### src/rtl/sha3_pkg.sv
// Shared types, rate tables and pad10*1 helper for the SHA-3 absorb input stage.
package sha3_pkg;

   localparam int unsigned W_IN    = 16;
   localparam int unsigned W_ST    = 1600;
   localparam int unsigned N_BYTES = W_ST / 8;

   typedef enum logic [2:0] {
      M_SHA3_224 = 3'd0,
      M_SHA3_256 = 3'd1,
      M_SHA3_384 = 3'd2,
      M_SHA3_512 = 3'd3,
      M_SHAKE128 = 3'd4
   } mode_e;

   localparam int unsigned RATE_BITS [5] = '{1152, 1088, 832, 576, 1344};
   localparam int unsigned WPB       [5] = '{72, 68, 52, 36, 84};

   localparam logic [7:0] DOM_SHA3  = 8'h06;
   localparam logic [7:0] DOM_SHAKE = 8'h1F;
   localparam logic [7:0] PAD_END   = 8'h80;

   typedef enum logic [1:0] {
      S_ACCUM  = 2'd0,
      S_EMIT   = 2'd1,
      S_PADBLK = 2'd2
   } state_t;

   function automatic logic [6:0] mode_wpb(input mode_e m);
      case (m)
         M_SHA3_224: return 7'(WPB[0]);
         M_SHA3_256: return 7'(WPB[1]);
         M_SHA3_384: return 7'(WPB[2]);
         M_SHA3_512: return 7'(WPB[3]);
         M_SHAKE128: return 7'(WPB[4]);
         default:    return 7'(WPB[1]);
      endcase
   endfunction

   // Domain byte lands at pos and 0x80 at the last rate byte; both OR'd so pos == rbytes-1 gives D|0x80.
   function automatic logic [W_ST-1:0] pad_insert(input logic [W_ST-1:0] blk,
                                                  input logic [7:0]      pos,
                                                  input logic [7:0]      dom,
                                                  input logic [7:0]      rbytes);
      logic [W_ST-1:0] v_blk;
      v_blk = blk;
      for (int unsigned k = 0; k < N_BYTES; k++) begin
         if (k == 32'(pos))
            v_blk[8*k +: 8] = v_blk[8*k +: 8] | dom;
         if (k == 32'(rbytes) - 32'd1)
            v_blk[8*k +: 8] = v_blk[8*k +: 8] | PAD_END;
      end
      return v_blk;
   endfunction

endpackage

### src/rtl/sha3_pad_absorb.sv
// Packs 16-bit message words into rate blocks with SHA-3 pad10*1 and hands them to the Keccak core.
// Optional SHAKE support via `SHA3_SHAKE_EN (adds in_shake).
module sha3_pad_absorb
   import sha3_pkg::*;
(
   input  logic              ACLK,
   input  logic              ARESETn,
   input  logic [1:0]        ID,
`ifdef SHA3_SHAKE_EN
   input  logic              in_shake,
`endif
   input  logic              in_valid,
   output logic              in_ready,
   input  logic [W_IN-1:0]   in_data,
   input  logic [1:0]        in_keep,
   input  logic              in_last,
   output logic              blk_valid,
   input  logic              blk_ready,
   output logic [W_ST-1:0]   blk_data,
   output logic              blk_last
);

   state_t            r_state;
   state_t            w_next;
   logic              r_init;
   logic [W_ST-1:0]   r_buf;
   logic [6:0]        r_widx;
   mode_e             r_mode;
   logic [7:0]        r_dom;
   logic              r_first;
   logic              r_pad_pend;
   logic              r_last;

   mode_e             w_mode;
   logic [7:0]        w_dom;
   logic [6:0]        w_wpb;
   logic [7:0]        w_rbytes;
   logic              w_acc;
   logic              w_blk_acc;
   logic [7:0]        w_nbytes;
   logic [7:0]        w_pos;
   logic [W_IN-1:0]   w_word;
   logic [W_ST-1:0]   w_wr_buf;
   logic [W_ST-1:0]   w_pad_buf;
   logic              w_blk_end;

   // Mode comes live from ID only on the first word; afterwards the latched copy is used.
   always_comb begin
      w_mode = r_mode;
      w_dom  = r_dom;
      if (r_first) begin
`ifdef SHA3_SHAKE_EN
         if (in_shake) begin
            w_dom  = DOM_SHAKE;
            w_mode = (ID == 2'd0) ? M_SHAKE128 : M_SHA3_256;
         end else begin
            w_dom  = DOM_SHA3;
            w_mode = mode_e'({1'b0, ID});
         end
`else
         w_dom  = DOM_SHA3;
         w_mode = mode_e'({1'b0, ID});
`endif
      end
   end

   assign w_wpb     = mode_wpb(w_mode);
   assign w_rbytes  = {w_wpb, 1'b0};
   assign w_acc     = in_valid & in_ready;
   assign w_blk_acc = blk_valid & blk_ready;
   assign w_blk_end = (r_widx == 7'(w_wpb - 7'd1));

   always_comb begin
      case (in_keep)
         2'b11:   w_nbytes = 8'd2;
         2'b01:   w_nbytes = 8'd1;
         default: w_nbytes = 8'd0;
      endcase
   end

   assign w_word = {(in_keep == 2'b11) ? in_data[15:8] : 8'h00,
                    in_keep[0]         ? in_data[7:0]  : 8'h00};
   assign w_pos  = {r_widx, 1'b0} + w_nbytes;

   always_comb begin
      w_wr_buf = r_buf;
      for (int unsigned i = 0; i < W_ST / W_IN; i++) begin
         if (r_widx == 7'(i))
            w_wr_buf[W_IN*i +: W_IN] = w_word;
      end
   end

   assign w_pad_buf = pad_insert(w_wr_buf, w_pos, w_dom, w_rbytes);

   always_ff @(posedge ACLK) begin
      if (!ARESETn)
         r_state <= S_ACCUM;
      else
         r_state <= w_next;
   end

   always_comb begin
      w_next = r_state;
      case (r_state)
         S_ACCUM:  if (w_acc && (in_last || w_blk_end)) w_next = S_EMIT;
         S_EMIT:   if (w_blk_acc) w_next = r_pad_pend ? S_PADBLK : S_ACCUM;
         S_PADBLK: w_next = S_EMIT;
         default:  w_next = S_ACCUM;
      endcase
   end

   always_comb begin
      in_ready  = (r_state == S_ACCUM) && r_init;
      blk_valid = (r_state == S_EMIT);
      blk_data  = r_buf;
      blk_last  = r_last;
   end

   always_ff @(posedge ACLK) begin
      if (!ARESETn) begin
         r_init     <= 1'b0;
         r_buf      <= '0;
         r_widx     <= '0;
         r_mode     <= M_SHA3_224;
         r_dom      <= DOM_SHA3;
         r_first    <= 1'b1;
         r_pad_pend <= 1'b0;
         r_last     <= 1'b0;
      end else begin
         r_init <= 1'b1;
         case (r_state)
            S_ACCUM: begin
               if (w_acc) begin
                  r_mode  <= w_mode;
                  r_dom   <= w_dom;
                  r_first <= 1'b0;
                  if (in_last) begin
                     r_widx <= '0;
                     // A last word that exactly fills the block leaves no room: pad goes into an extra block.
                     if (w_pos == w_rbytes) begin
                        r_buf      <= w_wr_buf;
                        r_pad_pend <= 1'b1;
                        r_last     <= 1'b0;
                     end else begin
                        r_buf  <= w_pad_buf;
                        r_last <= 1'b1;
                     end
                  end else begin
                     r_buf  <= w_wr_buf;
                     r_last <= 1'b0;
                     r_widx <= w_blk_end ? 7'd0 : 7'(r_widx + 7'd1);
                  end
               end
            end
            S_EMIT: begin
               if (w_blk_acc) begin
                  r_buf  <= '0;
                  r_last <= 1'b0;
                  if (r_last)
                     r_first <= 1'b1;
               end
            end
            S_PADBLK: begin
               r_buf      <= pad_insert('0, 8'd0, r_dom, w_rbytes);
               r_last     <= 1'b1;
               r_pad_pend <= 1'b0;
            end
            default: ;
         endcase
      end
   end

endmodule

### config.mk
export PLATFORM = ihp-sg13g2
export DESIGN_NAME = sha3_pad_absorb
export DESIGN_NICKNAME = d
export VERILOG_FILES = /design/src/rtl/sha3_pkg.sv /design/src/rtl/sha3_pad_absorb.sv
export SDC_FILE = /design/constraint.sdc
export NUM_CORES = 2
export LEC_CHECK = 0
export BUFFER_PORTS_ARGS = -buffer_cell sg13g2_buf_2
export CORE_AREA = 18 18 537 540
export CTS_BUF_LIST = sg13g2_buf_8
export DETAILED_ROUTE_END_ITERATION = 8
export DIE_AREA = 0 0 555 558
export GPL_TIMING_DRIVEN = 0
export PLACE_DENSITY_LB_ADDON = 0.12
export SLEW_MARGIN = 5
export SYNTH_ARGS = -nofsm -noshare
export SYNTH_HDL_FRONTEND = slang
export SYNTH_SLANG_ARGS = --single-unit
export TNS_END_PERCENT = 5
### constraint.sdc
create_clock -name ACLK -period 1.8 [get_ports ACLK]
set_clock_uncertainty 0.1 [all_clocks]
set_input_delay 0.18 -clock ACLK [delete_from_list [all_inputs] [get_ports ACLK]]
set_output_delay 0.18 -clock ACLK [all_outputs]
set_load 0.02 [all_outputs]
* Word-level counts from Yosys, hierarchy flattened
Cells that the tools add are included.
** Operators by class
- Equal/unequal tests :: 512
- Reduce and logical (&&, ||, !) cells :: 16
- Bitwise operators :: 202
- Add/subtract/negate cells :: 4
- Muxes and demuxes :: 731
** Operators by type and width (count)
- 1600-bit 2-to-1 mux :: 4
- 8-bit 2-to-1 mux :: 603
- 1600-bit case mux with 3 select lines :: 1
- 8-bit by 32-bit equality test with 1-bit output, first input constant :: 72
- 7-bit by 32-bit equality test with 1-bit output, first input constant :: 64
- 16-bit 2-to-1 mux :: 100
- 8-bit OR :: 200
- 6-bit by 32-bit equality test with 1-bit output, first input constant :: 32
- 8-bit equality test, first input constant :: 72
- 5-bit by 32-bit equality test with 1-bit output, first input constant :: 16
- 7-bit by 8-bit equality test with 1-bit output, first input constant :: 64
- 4-bit by 32-bit equality test with 1-bit output, first input constant :: 8
- 6-bit by 8-bit equality test with 1-bit output, first input constant :: 32
- 7-bit equality test, second input constant :: 36
- 7-bit by 6-bit equality test with 1-bit output, second input constant :: 32
- 3-bit by 32-bit equality test with 1-bit output, first input constant :: 4
- 5-bit by 8-bit equality test with 1-bit output, first input constant :: 16
- 7-bit by 5-bit equality test with 1-bit output, second input constant :: 16
- 2-bit by 32-bit equality test with 1-bit output, first input constant :: 2
- 4-bit by 8-bit equality test with 1-bit output, first input constant :: 8
- 7-bit by 4-bit equality test with 1-bit output, second input constant :: 8
- 1-bit by 32-bit equality test with 1-bit output, first input constant :: 1
- 3-bit by 8-bit equality test with 1-bit output, first input constant :: 4
- 32-bit zero test :: 1
- other kinds (38) :: 69
** Storage, ports and cells
- Flip-flop bits (word level) :: 1624
- Bits of input ports :: 25
- Word-level logic and storage cells :: 1474
- Output and inout port bits :: 1603

* Depth between registers and ports, before layout
- Word-level depth :: 10
- Depth in mapped cells :: 15
- Mapped depth without buffers :: 7

* Worst setup path before layout
OpenSTA, ideal clock, no wires.
- Path kind :: register to register
- From :: register r_widx[1]
- To :: register r_buf[863], in the netlist blk_data[863]
- Setup slack :: 177 ps
- Buffers on the path :: 6
- Clock period less this slack :: 1623 ps
- Arrival :: 1395 ps
- Cell stages (with the launch flop) :: 14
- Cell sequence :: dfrbpq_1 buf_8 and4_1 buf_8 and2_1 buf_8 xor2_1 nand4_1 buf_4 buf_16 nor2_2 buf_8 a22oi_1 o21ai_1
** Between the ends
- Cells in the longest elaborated chain, start to end :: 9
** Ends and longest elaborated chain
- from (decl) :: RTL line sha3_pad_absorb.sv:27 : logic [6:0] r_widx;
- from (signal assigned) :: RTL line sha3_pad_absorb.sv:151 : r_widx <= w_blk_end ? 7'd0 : 7'(r_widx + 7'd1);
- branches (longest 6 deep; another with 8-bit adder)
- 1600-bit 2-to-1 mux * :: RTL line sha3_pad_absorb.sv:137 : if (in_last) begin
- 1600-bit 2-to-1 mux * :: RTL line sha3_pad_absorb.sv:133 : if (w_acc) begin
- 1600-bit case mux with 3 select lines * :: RTL line sha3_pad_absorb.sv:131 : case (r_state)
- to (signal assigned) :: RTL line sha3_pad_absorb.sv:141 : r_buf <= w_wr_buf;
- to (signal assigned) :: RTL line sha3_pad_absorb.sv:145 : r_buf <= w_pad_buf;
- to (signal assigned) :: RTL line sha3_pad_absorb.sv:149 : r_buf <= w_wr_buf;
- to (decl) :: RTL line sha3_pad_absorb.sv:26 : logic [W_ST-1:0] r_buf;
Mark *: on every way between the ends. The select of a mux whose other input is x is not followed.
A chain may end at the register's enable or synchronous reset.

* Worst setup path in the final report
- From :: input in_keep[0]
- To :: register r_buf[311], in the netlist blk_data[311]
** Between the ends
- Cells in the longest elaborated chain, start to end :: 10
** Ends and longest elaborated chain
- from (decl) :: RTL line sha3_pad_absorb.sv:15 : input logic [1:0] in_keep,
- 2-bit by 1-bit equality test with 1-bit output or 2-bit equality test (tied branches) :: RTL line sha3_pad_absorb.sv:74 : case (in_keep)
- 2-bit case mux with 2 select lines :: RTL line sha3_pad_absorb.sv:74
- 8-bit adder :: RTL line sha3_pad_absorb.sv:83 : assign w_pos = {r_widx, 1'b0} + w_nbytes;
- 6-bit by 8-bit equality test with 1-bit output :: RTL line sha3_pkg.sv:48 : if (k == 32'(pos))
- 8-bit 2-to-1 mux :: RTL line sha3_pkg.sv:48
- 8-bit 2-to-1 mux :: RTL line sha3_pkg.sv:50 : if (k == 32'(rbytes) - 32'd1)
- 1600-bit 2-to-1 mux :: RTL line sha3_pad_absorb.sv:140 : if (w_pos == w_rbytes) begin
- 1600-bit 2-to-1 mux * :: RTL line sha3_pad_absorb.sv:137
- 1600-bit 2-to-1 mux * :: RTL line sha3_pad_absorb.sv:133
- 1600-bit case mux with 3 select lines * :: RTL line sha3_pad_absorb.sv:131
Every way passes the cells marked *; elsewhere a longest branch is shown, timed or not. The select of a mux whose other input is x is not followed.

==> flow_summary.toml <==
[place]
placement.cell_area_mm2 = 0.176
placement.setup.worst_slack_ns = -1.28
place_inst = 12500
detailed_place_hpwl_um = 484000
globalplace.congestion = 0.673
place.port_buffers = 1624

[critical_path]
crit_slowest_cell = "buf_1"
crit_family = "buffers and inverters"
critical_path.cell_chain = "buf_8, buf_4, buf_1, and2_1, buf_1, buf_1, buf_1, buf_4, buf_1, a22oi_1, o21ai_1"
worst_setup_path_end_kind = "flop"
crit_path_max_incr_delay_ns = 0.45
timing.rr.end = "blk_data[1382]"
rrSetupSlack_ns = -0.19
path_buf_inv = 8
worst_endpoint_required_time_ns = 2.08
cp_max_fo = 8
crit_path_start_kind = "input pin"
setup.worst_path.class = "in2reg"
r2r_cells = 15
arrival_ns = 2.39
critPathMostFrequentCell = "buf_1"
r2r_start = "r_widx[1]"

[synth]
syn_avg_cell_area_um2 = 17.0
netlist-cell-type-count = 36
synth-seq-area-share_pct = 55.2
yosys_register_bits = 1624
synth_cells = 8500
syn_area_mm2 = 0.144
ys.warnings.count = 1

[sta]
worst_slew_pin_slew_ns = 0.694
min_period_over_period_pct = 117
fmaxAchievable_ghz = 0.474
fin_crit_ns = 2.11
number_of_max_fanout_violations_in_the_final_report = 4
setup_viol = 1500
slew_headroom_pct = 72.3
setup-tns-final_ns = -147.48
fin_worst_hold_slack_ns = 0.101
timing_max_transition_violations_final = 0
postLayoutSetupSlackWorst_ns = -0.310
setup_repair_after_global_routing_missed_its_margin = "yes"
timing_hold_violations_final = 0

[floorplan]
design.core.area_mm2 = 0.268
tapCellCount = 0
std_cell_rows = 137
die_h_um = 558
floorplan.initialDensity_pct = 53.7
die_area_mm2 = 0.310
top_level_ports = 1628
die_w_um = 555

[clock_tree]
cts_root_buf = "buf_8"
clk-insertion-delay-late_ns = 0.53
path_clk_slew_ns = 0.03
clock_tree.buffer_depth = 4
cts_num_sinks = 1624
numCtsBuffers = 253
cts_tree = "done"
htree_num_levels = 5

[route]
num_vias = 89200
postRouteWirelength_um = 609000
drt_pass1_iterations = 5
detail_route.vias_per_cell = 6.90
detail_route.drc_violations = 0
first_iter_violations = 11200
count_of_nets_left_with_antenna_violations_after_detail_routing = 0
detail_route.wl_per_cell_um = 47.1

[global_routing]
antenna_found_initial = 17
pin_count_of_the_biggest_net_entering_global_routing = 17
first_global_vias = 81800
grt_remaining_overflow = 0
grt_pass1_wl_um = 801000
grt_util_all_layers_pct = 24.0

[layout]
fin_area_mm2 = 0.188
final_layout_size_suffix_gt1_share_pct = 26.1
finish.utilization_pct = 70.2
final_nets = 12900
areaGrowthSynthToFinish_pct = 30.8
layout.filler_cells = 12700
fin_cells = 12900

[min_path]
min_path_type = "in2reg"
whs_path_depth = 6
holdCritStartpoint = "in_data[1]"
whs_endpoint = "blk_data[1]"

[power_and_ir_drop]
power_per_cell_area_mw_per_mm2 = 391
worst_ir_drop_vdd_v = 0.0188
p_leak_nw = 6250
total_power_mw = 73.7

[job]
timing.max_cap.violations = 0

[run_status]
failed_checks = "max-fanout violations, negative setup slack"
run_status = "finished, violations left"
kinds of logic after synthesis:
logic type / Yosys count / share of synthesized area, %
compound gates: 3339 / 23.1
simple gates: 2172 / 11.3
flops: 1624 / 55.2
buf+inv: 1329 / 9.98
mux: 22 / 0.277
xor+xnor: 13 / 0.131
other cells: 1 / 0.00504
synth_stat cells (all sizes together):
library cell / number / area, µm²
nand4: 8 / 87.1
and2: 42 / 381
a21o: 3 / 38.1
mux2: 22 / 399
nor4: 2 / 21.8
and4: 1 / 14.5
nor2b: 46 / 421
xor2: 4 / 58.1
or3: 1 / 12.7
inv: 15 / 87.1
xnor2: 9 / 131
o21ai: 1718 / 15600
tiehi: 1 / 7.26
a22oi: 1569 / 17000
nand3b: 5 / 63.5
a21oi: 21 / 191
nand2b: 30 / 278
a221oi: 28 / 406
nor2: 352 / 2680
and3: 5 / 63.5
buf: 1314 / 14300
dfrbpq: 1624 / 79600
nor3: 15 / 143
or2: 11 / 99.8
nand3: 13 / 118
nand2: 1641 / 11900
layout make-up:
cell class | instances | area [µm²] | share of cell area, %
clock buffer | 265 | 6250 | 3.32
timing repair buffer | 2524 | 24100 | 12.8
multi-input combinational | 5546 | 50500 | 26.8
antenna | 13 | 70.8 | 0.0375
inverter | 15 | 88.9 | 0.0472
clock inverter | 4 | 29.0 | 0.0154
sequential | 1624 | 79600 | 42.2
tie | 1624 | 11800 | 6.25
buffer | 1305 | 16000 | 8.51
what timing repair did:
item	in CTS	in global routing
endpoints found under the hold margin	24	0
endpoints found under the setup margin	1603	1600
resized for setup	689	337
setup buffers	93	26
hold buffers	14	0
pin swaps	43	49
tightest hold or removal path: cells and delay by family:
family          cells  cell delay, ns
compound gates      1            0.11
buf+inv             2            0.16
simple gates        3            0.24
layout by cell type (no fill, tap or decap), types with 3 or more instances in the layout:
| cell type | count |
|---|---|
| buf_4 | 394 |
| inv_1 | 13 |
| xor2_1 | 4 |
| nor3_1 | 13 |
| inv_2 | 5 |
| nand2_2 | 32 |
| dfrbpq_1 | 1618 |
| a21oi_1 | 20 |
| dlygate4sd3_1 | 14 |
| dfrbpq_2 | 6 |
| tiehi | 1624 |
| nand3_1 | 13 |
| buf_1 | 857 |
| buf_16 | 27 |
| nand2b_1 | 28 |
| nor2_1 | 274 |
| mux2_1 | 21 |
| nor2b_1 | 35 |
| nand2_1 | 1609 |
| a21o_1 | 3 |
| nor2b_2 | 11 |
| and2_1 | 40 |
| buf_8 | 525 |
| buf_2 | 2277 |
| o21ai_1 | 1718 |
| nor2_2 | 78 |
| and3_1 | 4 |
| nand4_1 | 8 |
| xnor2_1 | 9 |
| nand3b_1 | 5 |
| a22oi_1 | 1569 |
| or2_1 | 11 |
| antennanp | 13 |
| a221oi_1 | 28 |
metal layers:
layer	vias to the layer above	part of all wire [%]	global-route usage, %	routed length (µm)
Metal5	-	3.4	2.40	20900
Metal4	812	14	6.26	83800
Metal2	42400	39	50.1	237000
Metal3	7565	44	38.6	267000
Metal1	38400	-	-	-
registers in the layout, summed over array words and instances (netlist names):
register and cells:
blk_data 1600, blk_last 1, r_dom 8, r_first 1, r_init 1, r_mode 3, r_pad_pend 1, r_state 2
r_widx 7
power breakdown:
group	internal [mW]	switching (mW)
combinational	1.18	2.93
sequential	48.8	0.0209
clock	10.9	9.86
worst max-delay path by stage:
stage | startpoint | to | slack [ns] | depth (start not counted)
6_report | in_keep[0] | blk_data[311] | -0.31 | 11
5_1_grt | r_widx[0] | blk_data[344] | -0.32 | 13
3_5_place_dp | ARESETn | blk_data[89] | -1.28 | 12
2_1_floorplan | r_widx[1] | blk_data[863] | 0.18 | 13
4_1_cts | r_widx[3] | blk_data[376] | -0.22 | 14
3_3_place_gp | r_widx[1] | blk_data[127] | -0.53 | 12
Note: power is estimated with default switching activity, not from simulation.
